### src/rtl/sap_pkg.sv
`default_nettype none
// ============================================================================
// Module      : sap_pkg
// Description : Shared opcodes, T-state encodings and control-word layout for
//               the SAP CPU control sequencer.
// Revision    : 1.0 - initial release
// ============================================================================
package sap_pkg;

    localparam logic [3:0] OP_NOP = 4'h0;
    localparam logic [3:0] OP_LDA = 4'h1;
    localparam logic [3:0] OP_ADD = 4'h2;
    localparam logic [3:0] OP_SUB = 4'h3;
    localparam logic [3:0] OP_STA = 4'h4;
    localparam logic [3:0] OP_LDI = 4'h5;
    localparam logic [3:0] OP_JMP = 4'h6;
    localparam logic [3:0] OP_JC  = 4'h7;
    localparam logic [3:0] OP_JZ  = 4'h8;
    localparam logic [3:0] OP_OUT = 4'hE;
    localparam logic [3:0] OP_HLT = 4'hF;

    localparam logic [2:0] T0 = 3'd0;
    localparam logic [2:0] T1 = 3'd1;
    localparam logic [2:0] T2 = 3'd2;
    localparam logic [2:0] T3 = 3'd3;
    localparam logic [2:0] T4 = 3'd4;

    localparam int CW_WIDTH = 16;
    localparam int CW_HLT   = 15;
    localparam int CW_MI    = 14;
    localparam int CW_RI    = 13;
    localparam int CW_RO    = 12;
    localparam int CW_IO    = 11;
    localparam int CW_II    = 10;
    localparam int CW_AI    = 9;
    localparam int CW_AO    = 8;
    localparam int CW_EO    = 7;
    localparam int CW_SU    = 6;
    localparam int CW_BI    = 5;
    localparam int CW_OI    = 4;
    localparam int CW_CE    = 3;
    localparam int CW_CO    = 2;
    localparam int CW_J     = 1;
    localparam int CW_FI    = 0;

    // All _n strobes high, hlt/su/ce low.
    localparam logic [CW_WIDTH-1:0] CW_INACTIVE = 16'h7FB7;

    // One-hot "asserted" mask for a control bit; XOR with CW_INACTIVE gives
    // the physical polarity.
    function automatic logic [CW_WIDTH-1:0] cw_bit(input int idx);
        return CW_WIDTH'(1) << idx;
    endfunction

endpackage
`default_nettype wire

### src/rtl/step_counter.sv
`default_nettype none
// ============================================================================
// Module      : step_counter
// Description : T-state counter with enable, early-wrap request and
//               MAX_STEPS rollover.
// Revision    : 1.0 - initial release
// ============================================================================
module step_counter #(
    parameter int MAX_STEPS = 5,
    parameter int WIDTH     = 3
) (
    input  logic             clk,
    input  logic             reset,
    input  logic             en,
    input  logic             wrap,
    output logic [WIDTH-1:0] step
);

    localparam logic [WIDTH-1:0] c_last = WIDTH'(MAX_STEPS - 1);

    logic [WIDTH-1:0] r_step;

    always_ff @(posedge clk) begin
        if (reset) begin
            r_step <= '0;
        end else if (en) begin
            if (wrap || (r_step == c_last)) begin
                r_step <= '0;
            end else begin
                r_step <= r_step + WIDTH'(1);
            end
        end
    end

    assign step = r_step;

endmodule
`default_nettype wire

### src/rtl/control_sequencer.sv
`default_nettype none
// ============================================================================
// Module      : control_sequencer
// Description : Microcoded control unit for the 8-bit SAP CPU: steps T-states,
//               decodes the opcode and drives all datapath strobes.
// Revision    : 1.0 - initial release
// ============================================================================
module control_sequencer
    import sap_pkg::*;
#(
    parameter int MAX_STEPS = 5,
    parameter bit EARLY_END = 1'b1
) (
    input  logic       clk,
    input  logic       reset,
    input  logic [3:0] opcode,
    input  logic [1:0] flags,
    output logic       hlt,
    output logic       mi_n,
    output logic       ri_n,
    output logic       ro_n,
    output logic       io_n,
    output logic       ii_n,
    output logic       ai_n,
    output logic       ao_n,
    output logic       eo_n,
    output logic       su,
    output logic       bi_n,
    output logic       oi_n,
    output logic       ce,
    output logic       co_n,
    output logic       j_n,
    output logic       fi_n,
    output logic [2:0] step
);

    logic                r_halted;
    logic [2:0]          w_step;
    logic [2:0]          w_last_step;
    logic [CW_WIDTH-1:0] w_active;
    logic [CW_WIDTH-1:0] w_cw;
    logic                w_halt_set;
    logic                w_en;
    logic                w_wrap;

    step_counter #(
        .MAX_STEPS (MAX_STEPS),
        .WIDTH     (3)
    ) u_step_counter (
        .clk   (clk),
        .reset (reset),
        .en    (w_en),
        .wrap  (w_wrap),
        .step  (w_step)
    );

    assign w_halt_set = !r_halted && (w_step == T2) && (opcode == OP_HLT);
    assign w_en       = !r_halted && !w_halt_set;
    assign w_wrap     = EARLY_END && (w_step == w_last_step);

    always_ff @(posedge clk) begin
        if (reset) begin
            r_halted <= 1'b0;
        end else if (w_halt_set) begin
            r_halted <= 1'b1;
        end
    end

    // Last active step per opcode; a not-taken conditional jump still ends at T2.
    always_comb begin
        w_last_step = T1;
        case (opcode)
            OP_LDA, OP_STA:                             w_last_step = T3;
            OP_ADD, OP_SUB:                             w_last_step = T4;
            OP_LDI, OP_JMP, OP_JC, OP_JZ, OP_OUT, OP_HLT: w_last_step = T2;
            default:                                    w_last_step = T1;
        endcase
    end

    always_comb begin
        w_active = '0;
        if (r_halted) begin
            w_active = cw_bit(CW_HLT);
        end else if (w_step == T0) begin
            w_active = cw_bit(CW_CO) | cw_bit(CW_MI);
        end else if (w_step == T1) begin
            w_active = cw_bit(CW_RO) | cw_bit(CW_II) | cw_bit(CW_CE);
        end else begin
            case ({opcode, w_step})
                {OP_LDA, T2}, {OP_ADD, T2}, {OP_SUB, T2}, {OP_STA, T2}:
                    w_active = cw_bit(CW_IO) | cw_bit(CW_MI);
                {OP_LDA, T3}: w_active = cw_bit(CW_RO) | cw_bit(CW_AI);
                {OP_ADD, T3}, {OP_SUB, T3}:
                    w_active = cw_bit(CW_RO) | cw_bit(CW_BI);
                {OP_ADD, T4}: w_active = cw_bit(CW_EO) | cw_bit(CW_AI) | cw_bit(CW_FI);
                {OP_SUB, T4}: w_active = cw_bit(CW_EO) | cw_bit(CW_AI) | cw_bit(CW_FI)
                                       | cw_bit(CW_SU);
                {OP_STA, T3}: w_active = cw_bit(CW_AO) | cw_bit(CW_RI);
                {OP_LDI, T2}: w_active = cw_bit(CW_IO) | cw_bit(CW_AI);
                {OP_JMP, T2}: w_active = cw_bit(CW_IO) | cw_bit(CW_J);
                {OP_JC, T2}:  w_active = flags[0] ? (cw_bit(CW_IO) | cw_bit(CW_J)) : '0;
                {OP_JZ, T2}:  w_active = flags[1] ? (cw_bit(CW_IO) | cw_bit(CW_J)) : '0;
                {OP_OUT, T2}: w_active = cw_bit(CW_AO) | cw_bit(CW_OI);
                {OP_HLT, T2}: w_active = cw_bit(CW_HLT);
                default:      w_active = '0;
            endcase
        end
    end

    // Reset gates the strobes immediately, not just from the next edge.
    assign w_cw = reset ? CW_INACTIVE : (CW_INACTIVE ^ w_active);

    assign hlt  = w_cw[CW_HLT];
    assign mi_n = w_cw[CW_MI];
    assign ri_n = w_cw[CW_RI];
    assign ro_n = w_cw[CW_RO];
    assign io_n = w_cw[CW_IO];
    assign ii_n = w_cw[CW_II];
    assign ai_n = w_cw[CW_AI];
    assign ao_n = w_cw[CW_AO];
    assign eo_n = w_cw[CW_EO];
    assign su   = w_cw[CW_SU];
    assign bi_n = w_cw[CW_BI];
    assign oi_n = w_cw[CW_OI];
    assign ce   = w_cw[CW_CE];
    assign co_n = w_cw[CW_CO];
    assign j_n  = w_cw[CW_J];
    assign fi_n = w_cw[CW_FI];
    assign step = w_step;

endmodule
`default_nettype wire

### config.mk
export PLATFORM = asap7
export DESIGN_NAME = control_sequencer
export DESIGN_NICKNAME = d
export VERILOG_FILES = /design/src/rtl/sap_pkg.sv /design/src/rtl/step_counter.sv /design/src/rtl/control_sequencer.sv
export SDC_FILE = /design/constraint.sdc
export NUM_CORES = 1
export LEC_CHECK = 0
export ABC_AREA = 1
export BUFFER_PORTS_ARGS = -buffer_cell BUFx2_ASAP7_75t_R
export CAP_MARGIN = 30
export CORE_ASPECT_RATIO = 1.2
export CORE_MARGIN = 2
export CORE_UTILIZATION = 49
export CORNER = WC
export DETAILED_ROUTE_END_ITERATION = 7
export PLACE_DENSITY = 0.82
export SLEW_MARGIN = 10
export SYNTH_ARGS = -nofsm -noshare
export SYNTH_HDL_FRONTEND = slang
export SYNTH_SLANG_ARGS = --single-unit
### constraint.sdc
# times in ps, capacitances in fF
create_clock -name clk -period 320 [get_ports clk]
set_clock_uncertainty 5 [all_clocks]
set_input_delay 32 -clock clk [delete_from_list [all_inputs] [get_ports clk]]
set_output_delay 32 -clock clk [all_outputs]
set_load 1 [all_outputs]
==> impl_metrics.env, run 1 <==
export IMPL_dp_cells=229
export IMPL_cts_tree="built"
export IMPL_avgSynthCellArea_um2=0.106
export IMPL_cp_slowest_cell="DFFHQNx1"
export IMPL_setup_worst_path_end_class="output pin"
export IMPL_p_leak_nw=310
export IMPL_drc=0
export IMPL_cts_root_buf="BUFx2"
export IMPL_cp_max_fo=5
export IMPL_fillers=144
export IMPL_rsz0062_at_grt="yes"
export IMPL_diodes=0
export IMPL_dpl_worst_slack_ps=-82.6
export IMPL_hold_viol_final=0
export IMPL_hold_slack_ps=39.0
export IMPL_wl_m3_um=189
export IMPL_path_class="register to output pin"
export IMPL_fp_dieH_um=9.84
export IMPL_drive_above_1_share=0.568
export IMPL_cp_start_kind="register"
export IMPL_synth_distinct_cells=28
export IMPL_cp_arrival_ps=420
export IMPL_syn_num_nets=139
export IMPL_io_pins=27
export IMPL_clock_latency_ps=51
export IMPL_worstHoldPathType="input port to register"
export IMPL_clock_sinks=4
export IMPL_total_power_uw=105
export IMPL_ant_nets=0
export IMPL_synthTopCellsByArea="NOR2x1 (13%), NAND2x1 (13%), OAI21x1 (9.2%)"
export IMPL_crit_chain="BUFx6f > INVx8 > NOR2x2 > NAND2x2 > BUFx2 > OAI21x1 > BUFx3 > OR2x2 > OAI21x1 > BUFx2"
export IMPL_gp_congestion=0.471
export IMPL_area_growth_syn_to_layout_pct=51.3
export IMPL_critPathMaxStageDelay_ps=78
export IMPL_ys_seq_elements=4
export IMPL_core_um2=27.3
export IMPL_drv_cap=0
export IMPL_cts_htree_levels=1
export IMPL_drt_iter0_markers=16
export IMPL_finalWorstSetupSlack_ps=-137
export IMPL_vias=1282
export IMPL_synth_top_cell_area_share=0.132
export IMPL_violations="setup timing"
export IMPL_wl_m4_um=30
export IMPL_utilization=0.772
export IMPL_dp_hpwl_um=286
export IMPL_grt_max_degree=8
export IMPL_fmax_ghz=2.19
export IMPL_grt_usage=0.0505
export IMPL_multi_input_area_um2=11.0
export IMPL_ir_drop_mv=4.11
export IMPL_cts_buffers=3
export IMPL_fp_dieArea_um2=87.2
export IMPL_instances_no_fill=241
export IMPL_setup_violations=21
export IMPL_syn_area_um2=13.9
export IMPL_grt_pass1_wl_um=585
export IMPL_io_buffers=26
export IMPL_vias_per_cell=5.32
export IMPL_dr_pass1_iters=3
export IMPL_seqCellArea_um2=1.17
export IMPL_clk_path_buf_depth=2
export IMPL_fin_nets=209
export IMPL_drt_wirelength_per_cell_um=1.49
export IMPL_clkTransAtPathRegs_ps=16
export IMPL_yosysWarnings=1
export IMPL_worst_pin_slew_ps=90.8
export IMPL_die_x_um=8.86
export IMPL_slew_violations=0
export IMPL_floorplan_initialDensity=0.510
export IMPL_seq_area_frac_synth=0.0839
export IMPL_status="finished, violations left"
export IMPL_placement_rows=21
export IMPL_synthCells=131
export IMPL_dr_max_layer_used="M5"
export IMPL_required_ps=283
export IMPL_grt_pass1_vias=1315
export IMPL_final_period_utilization=1.43
export IMPL_ctsHoldBuffers=0
export IMPL_wl_um=359
export IMPL_m2_length_um=127
export IMPL_synth_area_leader_cell="NOR2x1"
export IMPL_grt_ovfl_total=0
export IMPL_power_density_nw_per_um2=4990
export IMPL_maxSlewHeadroom=0.716
export IMPL_finalCriticalPeriod_ps=457
sequential cells by signal, indices dropped and copies added, names as in the netlist:
name                 flops
u_step_counter.step      3
r_halted                 1
report_power, final:
group / internal, mW / leakage [nW] / total [mW] / switching [mW]
clock network: 0.00734 / 2.83 / 0.0122 / 0.00487
logic: 0.0368 / 297 / 0.0761 / 0.0390
registers: 0.0148 / 10.7 / 0.0166 / 0.00184
stage by stage:
step	TNS [ps]	cell area (um2)
after floorplan	-282	13.9
after global placement	-870	19.2
after detailed placement	-967	19.2
after CTS	-1864	20.9
after global routing	-2076	21.0
final	-1792	21.0
area by class of cell:
cell class | count | share of cell area
timing repair buffer | 72 | 0.297
sequential | 4 | 0.0554
clock buffer | 3 | 0.0104
multi-input combinational | 100 | 0.521
tap | 42 | 0.0582
inverter | 20 | 0.0582
placed cells by master (no fill, tap or decap):
cell type,Yosys,final
AND2x2,7,5
AND2x4,1,3
AND3x1,2,2
AO21x1,5,5
AO221x1,1,1
AOI21x1,5,5
BUFx2,1,51
BUFx3,2,12
BUFx4f,0,2
BUFx6f,3,10
DFFHQNx1,4,4
INVx1,14,8
INVx2,3,8
INVx3,1,2
INVx6,1,1
INVx8,1,1
NAND2x1,20,18
NAND2x2,6,8
NAND3x1,6,6
NOR2x1,21,20
NOR2x2,3,4
NOR3x1,1,1
OA21x2,1,1
OAI21x1,11,11
OR2x2,1,1
OR3x1,5,5
XNOR2x2,1,1
XOR2x2,3,3
synth_stat cells (all sizes together):
master / instances
NAND2: 26
INV: 20
XOR2: 3
NOR2: 24
OAI21: 11
AOI21: 5
OA21: 1
BUF: 7
AND2: 8
DFFHQN: 4
NOR3: 1
AO221: 1
AO21: 5
AND3: 2
OR2: 1
OR3: 5
NAND3: 6
XNOR2: 1
logic make-up (layout without fill, tap and decap cells):
group / count (synthesis) / count (layout) / share of synthesized area
xor gates and xnor gates: 4 / 4 / 0.0461
AOI/OAI and AO/OA: 23 / 23 / 0.183
and+or+nand+nor: 73 / 73 / 0.538
DFF: 4 / 4 / 0.0839
buffers and inverters: 27 / 95 / 0.149
path summary, 6_finish.rpt:
kind,start,to,slack [ps],cells after the start
setup / recovery,u_step_counter.step[0]$_SDFFE_PP0P_,io_n,-137,10
hold / removal,reset,r_halted$_SDFFE_PP0P_,39,3
setup reg to reg,u_step_counter.step[0]$_SDFFE_PP0P_,u_step_counter.step[0]$_SDFFE_PP0P_,-77,11
hold reg to reg,r_halted$_SDFFE_PP0P_,u_step_counter.step[2]$_SDFFE_PP0P_,151,4
worst max-delay path, delay by kind of cell, from the launching register on:
family / cells / cell delay (ps)
buffers and inverters: 5 / 155
AND/OR/NAND/NOR: 3 / 96
flip-flops: 1 / 78
AO/OA/AOI/OAI: 2 / 37
per-layer routing:
layer | vias up | track usage
M3 | 62 | 0.111
M4 | 17 | 0.0127
M5 | 0 | 0.0166
M6 | 0 | 0
M2 | 662 | 0.101
M7 | - | 0
M1 | 541 | -
repair_timing:
action / 4_1_cts / 5_1_grt
setup endpoints to repair: 21 / 21
setup buffers: 10 / 1
pin swaps: 9 / 6
resized for setup: 20 / 16
Power figures use the tool's default switching activity.
==> run 2: changes to the inputs <==
Settings changed: CORE_UTILIZATION 49 to 54, PLACE_DENSITY 0.82 to 0.85.
Clock period 320 ps to 426 ps, I/O delays scaled along.
==> run 2 against run 1 <==
  * The run still ends with setup timing unresolved
  * Sequential power fell by 25%
  * Non-clock buffer count shrank 30
  * Core utilization decreased by 4.4 points
  * Wire length is 23% lower
  * Final cell count decreased by 13%
  * Worst setup slack improved by 94 ps
  * First-iteration DRC count decreased by 13%
  * Sequential share of layout area up 1.0 points
  * Clock power fell by 25%
  * Die area shrank 5.3%
  * Combinational power is 39% lower
  * Register-to-register slack gained 81 ps
==> impl_metrics.env, run 2 (synthesis gave the netlist of run 1 again) <==
export IMPL_drive_above_1_share=0.444
export IMPL_io_pins=27
export IMPL_vias_per_cell=5.43
export IMPL_required_ps=378
export IMPL_fp_dieH_um=9.56
export IMPL_crit_family="simple AND/OR/NAND/NOR gates"
export IMPL_path_class="register to output pin"
export IMPL_power_density_nw_per_um2=3820
export IMPL_cts_tree="built"
export IMPL_gp_congestion=0.505
export IMPL_ff2ff_path_depth=10
export IMPL_wl_um=277
export IMPL_clock_latency_ps=51
export IMPL_final_period_utilization=1.10
export IMPL_reg2reg_from="u_step_counter.step[2]$_SDFFE_PP0P_"
export IMPL_crit_path_start="u_step_counter.step[2]$_SDFFE_PP0P_"
export IMPL_dpl_worst_slack_ps=5.66
export IMPL_cp_depth=10
export IMPL_finalCriticalPeriod_ps=469
export IMPL_finalWorstSetupSlack_ps=-42.8
export IMPL_fp_dieArea_um2=82.5
export IMPL_clock_sinks=4
export IMPL_cp_start_kind="register"
export IMPL_ir_drop_mv=3.01
export IMPL_dr_pass1_iters=3
export IMPL_hold_depth=3
export IMPL_drt_iter0_markers=14
export IMPL_cp_max_fo=4
export IMPL_cts_root_buf="BUFx2"
export IMPL_cp_arrival_ps=421
export IMPL_p_leak_nw=233
export IMPL_drt_wirelength_per_cell_um=1.33
export IMPL_dp_hpwl_um=241
export IMPL_ant_nets=0
export IMPL_drv_cap=0
export IMPL_status="finished, violations left"
export IMPL_setup_worst_path_end_class="output pin"
export IMPL_grt_pass1_wl_um=494
export IMPL_timing_critical_path_buf_inv=2
export IMPL_hold_viol_final=0
export IMPL_core_um2=24.5
export IMPL_clk_path_buf_depth=2
export IMPL_grt_max_degree=9
export IMPL_worstHoldPathType="input port to register"
export IMPL_diodes=0
export IMPL_largest_reg_flops=3
export IMPL_area_growth_syn_to_layout_pct=28.2
export IMPL_die_x_um=8.63
export IMPL_io_buffers=26
export IMPL_fmax_ghz=2.13
export IMPL_grt_pass1_vias=1145
export IMPL_crit_top_cell="NOR2x1"
export IMPL_clkTransAtPathRegs_ps=17
export IMPL_min_from="reset"
export IMPL_cts_buffers=3
export IMPL_grt_usage=0.0438
export IMPL_maxSlewHeadroom=0.696
export IMPL_setup_violations=7
export IMPL_grt_ovfl_total=0
export IMPL_critPathMaxStageDelay_ps=112
export IMPL_floorplan_initialDensity=0.568
export IMPL_placement_rows=20
export IMPL_violations="setup timing"
export IMPL_slew_violations=0
export IMPL_cp_slowest_cell="DFFHQNx1"
export IMPL_final_common_cell="BUFx2"
export IMPL_drc=0
export IMPL_rsz0062_at_grt="yes"
export IMPL_cts_htree_levels=1
export IMPL_worst_pin_slew_ps=97.2
export IMPL_crit_chain="BUFx3 > NOR2x1 > NAND2x1 > NOR2x1 > NOR2x1 > NAND2x1 > NOR2x1 > AOI21x1 > NAND2x1 > BUFx3"
export IMPL_utilization=0.728
export IMPL_final_cell_mix="BUFx2 (36), NOR2x1 (20), NAND2x1 (20)"
export IMPL_vias=1134
export IMPL_fin_nets=179
run 2: path summary, 6_finish.rpt:
path | to | slack [ps]
worst max-delay path | j_n | -43
worst min-delay path | r_halted$_SDFFE_PP0P_ | 49
worst max register to register | u_step_counter.step[0]$_SDFFE_PP0P_ | 5
worst min register to register | u_step_counter.step[2]$_SDFFE_PP0P_ | 138
run 2: routing by layer:
layer  vias up  GRT usage  wire length (um)
M3          57     0.0987               143
M5           0     0.0102                 7
M1         481          -                 -
M6           0          0                 0
M7           -          0                 0
M4          11     0.0112                25
M2         585     0.0891               101
run 2: metrics by stage:
| stage | hold slack [ps] | std cells | power [mW] | instance area, um2 | setup TNS (ps) |
|---|---|---|---|---|---|
| global placement | 101 | 195 | 0.0554 | 16.5 | 0 |
| detailed placement | 101 | 195 | 0.0559 | 16.5 | 0 |
| global route | 51.1 | 209 | 0.0713 | 17.8 | -317 |
| finish | 49.4 | 209 | 0.0682 | 17.8 | -199 |
| CTS | 48.9 | 208 | 0.0682 | 17.7 | -188 |
| floorplan | 66.6 | 131 | 0.0499 | 13.9 | 0 |
run 2: worst reg2reg max path, stage by stage (launching register included):
cell	delay [ps]
DFFHQNx1	112
AND2x4	55
NAND2x2	31
INVx2	23
BUFx6f	29
NAND2x2	20
BUFx3	31
BUFx2	23
INVx1	10
OR3x1	43
OAI21x1	19
run 2: cell type report:
type                            instances  area (um2)
Sequential cell                         4        1.17
Timing Repair Buffer                   42        3.37
Fill cell                             135        6.66
Inverter                               20        1.12
Tap cell                               40        1.17
Multi-Input combinational cell        100        10.8
Clock buffer                            3       0.219
run 2: timing repair:
action                                  CTS  global route
hold buffers                              0             0
resized for setup                        10             2
pin swaps                                13            12
setup buffers                            10             1
endpoints found under the setup margin    6             9
cloned                                    0             0
run 2: power by group:
group          switching [mW]  internal [mW]
Sequential            0.00146         0.0111
Clock                 0.00363        0.00552
Combinational          0.0259         0.0204
==> run 3: changes to the inputs <==
Settings changed: CELL_PAD_IN_SITES_DETAIL_PLACEMENT set to 2, CELL_PAD_IN_SITES_GLOBAL_PLACEMENT set to 2, CORE_MARGIN 2 to not set, CORE_UTILIZATION 54 to 32.
==> run 3 against run 2 <==
  * The run still ends with setup timing unresolved
  * Die area fell by 10%
  * Sequential cell count unchanged
  * Critical path depth decreased by 2
  * Worst hold slack improved by 4.0 ps
  * Worst setup slack lost 11 ps
  * Final cell count up 9.6%
  * First-iteration DRC count decreased by 86%
  * Clock-buffer cell count stayed put
  * Sequential power about the same
  * Non-clock buffer count up 8
  * Critical endpoint is now bi_n
  * Highest routed layer unchanged
==> impl_metrics.env, run 3 (synthesis gave the netlist of run 1 again) <==
export IMPL_clock_latency_ps=51
export IMPL_gp_congestion=0.475
export IMPL_ctsHoldBuffers=0
export IMPL_grt_use_m3=0.132
export IMPL_cts_root_buf="BUFx2"
export IMPL_die_x_um=8.02
export IMPL_drt_wirelength_per_cell_um=1.62
export IMPL_rsz0062_at_grt="yes"
export IMPL_grt_ovfl_total=0
export IMPL_setup_violations=6
export IMPL_grt_pass1_wl_um=560
export IMPL_finalCriticalPeriod_ps=480
export IMPL_cts_htree_levels=1
export IMPL_reg2reg_slack_ps=37
export IMPL_dr_pass1_iters=2
export IMPL_required_ps=378
export IMPL_final_common_cell="BUFx2"
export IMPL_ant_nets=0
export IMPL_cp_max_fo=5
export IMPL_clkTransAtPathRegs_ps=16
export IMPL_grt_max_degree=9
export IMPL_vias=1181
export IMPL_grt_use_m4=0.0116
export IMPL_power_density_nw_per_um2=3830
export IMPL_worst_pin_slew_ps=93.9
export IMPL_cp_slowest_cell="DFFHQNx1"
export IMPL_drv_cap=0
export IMPL_grt_busiest_layer="M3"
export IMPL_io_pins=27
export IMPL_placement_rows=26
export IMPL_final_period_utilization=1.13
export IMPL_worstHoldPathType="input port to register"
export IMPL_finalWorstSetupSlack_ps=-54.0
export IMPL_cts_buffers=3
export IMPL_grt_usage=0.0577
export IMPL_violations="setup timing"
export IMPL_largest_reg_flops=3
export IMPL_maxSlewHeadroom=0.706
export IMPL_critPathMaxStageDelay_ps=110
export IMPL_clock_sinks=4
export IMPL_utilization=0.451
export IMPL_instances_no_fill=229
export IMPL_path_class="register to output pin"
export IMPL_io_buffers=26
export IMPL_wl_um=372
export IMPL_fin_nets=187
export IMPL_cts_tree="built"
export IMPL_final_cell_mix="BUFx2 (40), NOR2x1 (21), NAND2x1 (19)"
export IMPL_cp_arrival_ps=432
export IMPL_drc=0
export IMPL_dp_cells=210
export IMPL_status="finished, violations left"
export IMPL_clk_path_buf_depth=2
export IMPL_dp_hpwl_um=289
export IMPL_hold_viol_final=0
export IMPL_floorplan_initialDensity=0.334
export IMPL_drive_above_1_share=0.480
export IMPL_fp_dieH_um=9.22
export IMPL_vias_per_cell=5.16
export IMPL_diodes=0
export IMPL_cp_start_kind="register"
export IMPL_setup_worst_path_end_class="output pin"
export IMPL_slew_violations=0
export IMPL_core_um2=41.7
export IMPL_fmax_ghz=2.08
export IMPL_drt_iter0_markers=2
export IMPL_timing_critical_path_buf_inv=1
export IMPL_ir_drop_mv=0.688
export IMPL_crit_chain="NOR2x1 > AND2x2 > NAND2x1 > NOR2x1 > NOR3x1 > AOI21x1 > NAND2x1 > BUFx3"
export IMPL_crit_family="simple AND/OR/NAND/NOR gates"
export IMPL_p_leak_nw=248
export IMPL_area_growth_syn_to_layout_pct=35.1
export IMPL_grt_pass1_vias=1228
export IMPL_use_m2=0.117
export IMPL_fp_dieArea_um2=73.9
export IMPL_total_power_uw=71.9
==> run 3: cell types whose count changed in the layout (fill, tap and decap cells not counted), sizes merged <==
cell  delta
BUF      +8
==> run 3: stage by stage <==
step	area (um2)	TNS [ps]	setup slack (ps)	hold slack, ps
floorplan	13.9	0	47.7	66.6
CTS	17.8	-214	-48.5	48.5
detailed placement	17.1	-2.78	-2.78	103
global placement	17.1	0	9.71	100
global route	18.8	-374	-73.7	52.3
finish	18.8	-231	-54.0	53.3
==> run 3: path summary, 6_finish.rpt <==
| check | from | end | cells past startpoint |
|---|---|---|---|
| worst min register to register | u_step_counter.step[0]$_SDFFE_PP0P_ | u_step_counter.step[0]$_SDFFE_PP0P_ | 5 |
| worst max register to register | u_step_counter.step[1]$_SDFFE_PP0P_ | u_step_counter.step[1]$_SDFFE_PP0P_ | 9 |
| worst min-delay path | reset | r_halted$_SDFFE_PP0P_ | 3 |
| worst max-delay path | u_step_counter.step[1]$_SDFFE_PP0P_ | bi_n | 8 |
==> run 3: tightest hold or removal path, stage by stage <==
cell and delay, ps:
BUFx2 25, INVx1 24, AND2x2 36
==> run 3: area by class of cell <==
cell class	instances	area, um2
multi-input combinational	100	10.7
sequential	4	1.17
fill	318	22.9
timing repair buffer	50	4.01
inverter	20	1.15
clock buffer	3	0.219
tap	52	1.52
==> run 3: report_power, final <==
| group | total, mW | internal (mW) | switching (mW) |
|---|---|---|---|
| registers | 0.0126 | 0.0111 | 0.00147 |
| clock network | 0.00930 | 0.00552 | 0.00378 |
| logic | 0.0501 | 0.0219 | 0.0279 |
| total | 0.0719 | 0.0385 | 0.0332 |
==> run 3: routing by layer <==
metal	routed length, um	part of all wire
M2	146	0.39
M4	12	0.032
M3	204	0.55
M7	0	0
M6	0	0
M5	9	0.024
==> run 3: timing repair <==
item / in CTS / in global routing
resized for setup: 6 / 7
pin swaps: 2 / 4
setup buffers: 5 / 11
setup endpoints to repair: 6 / 10
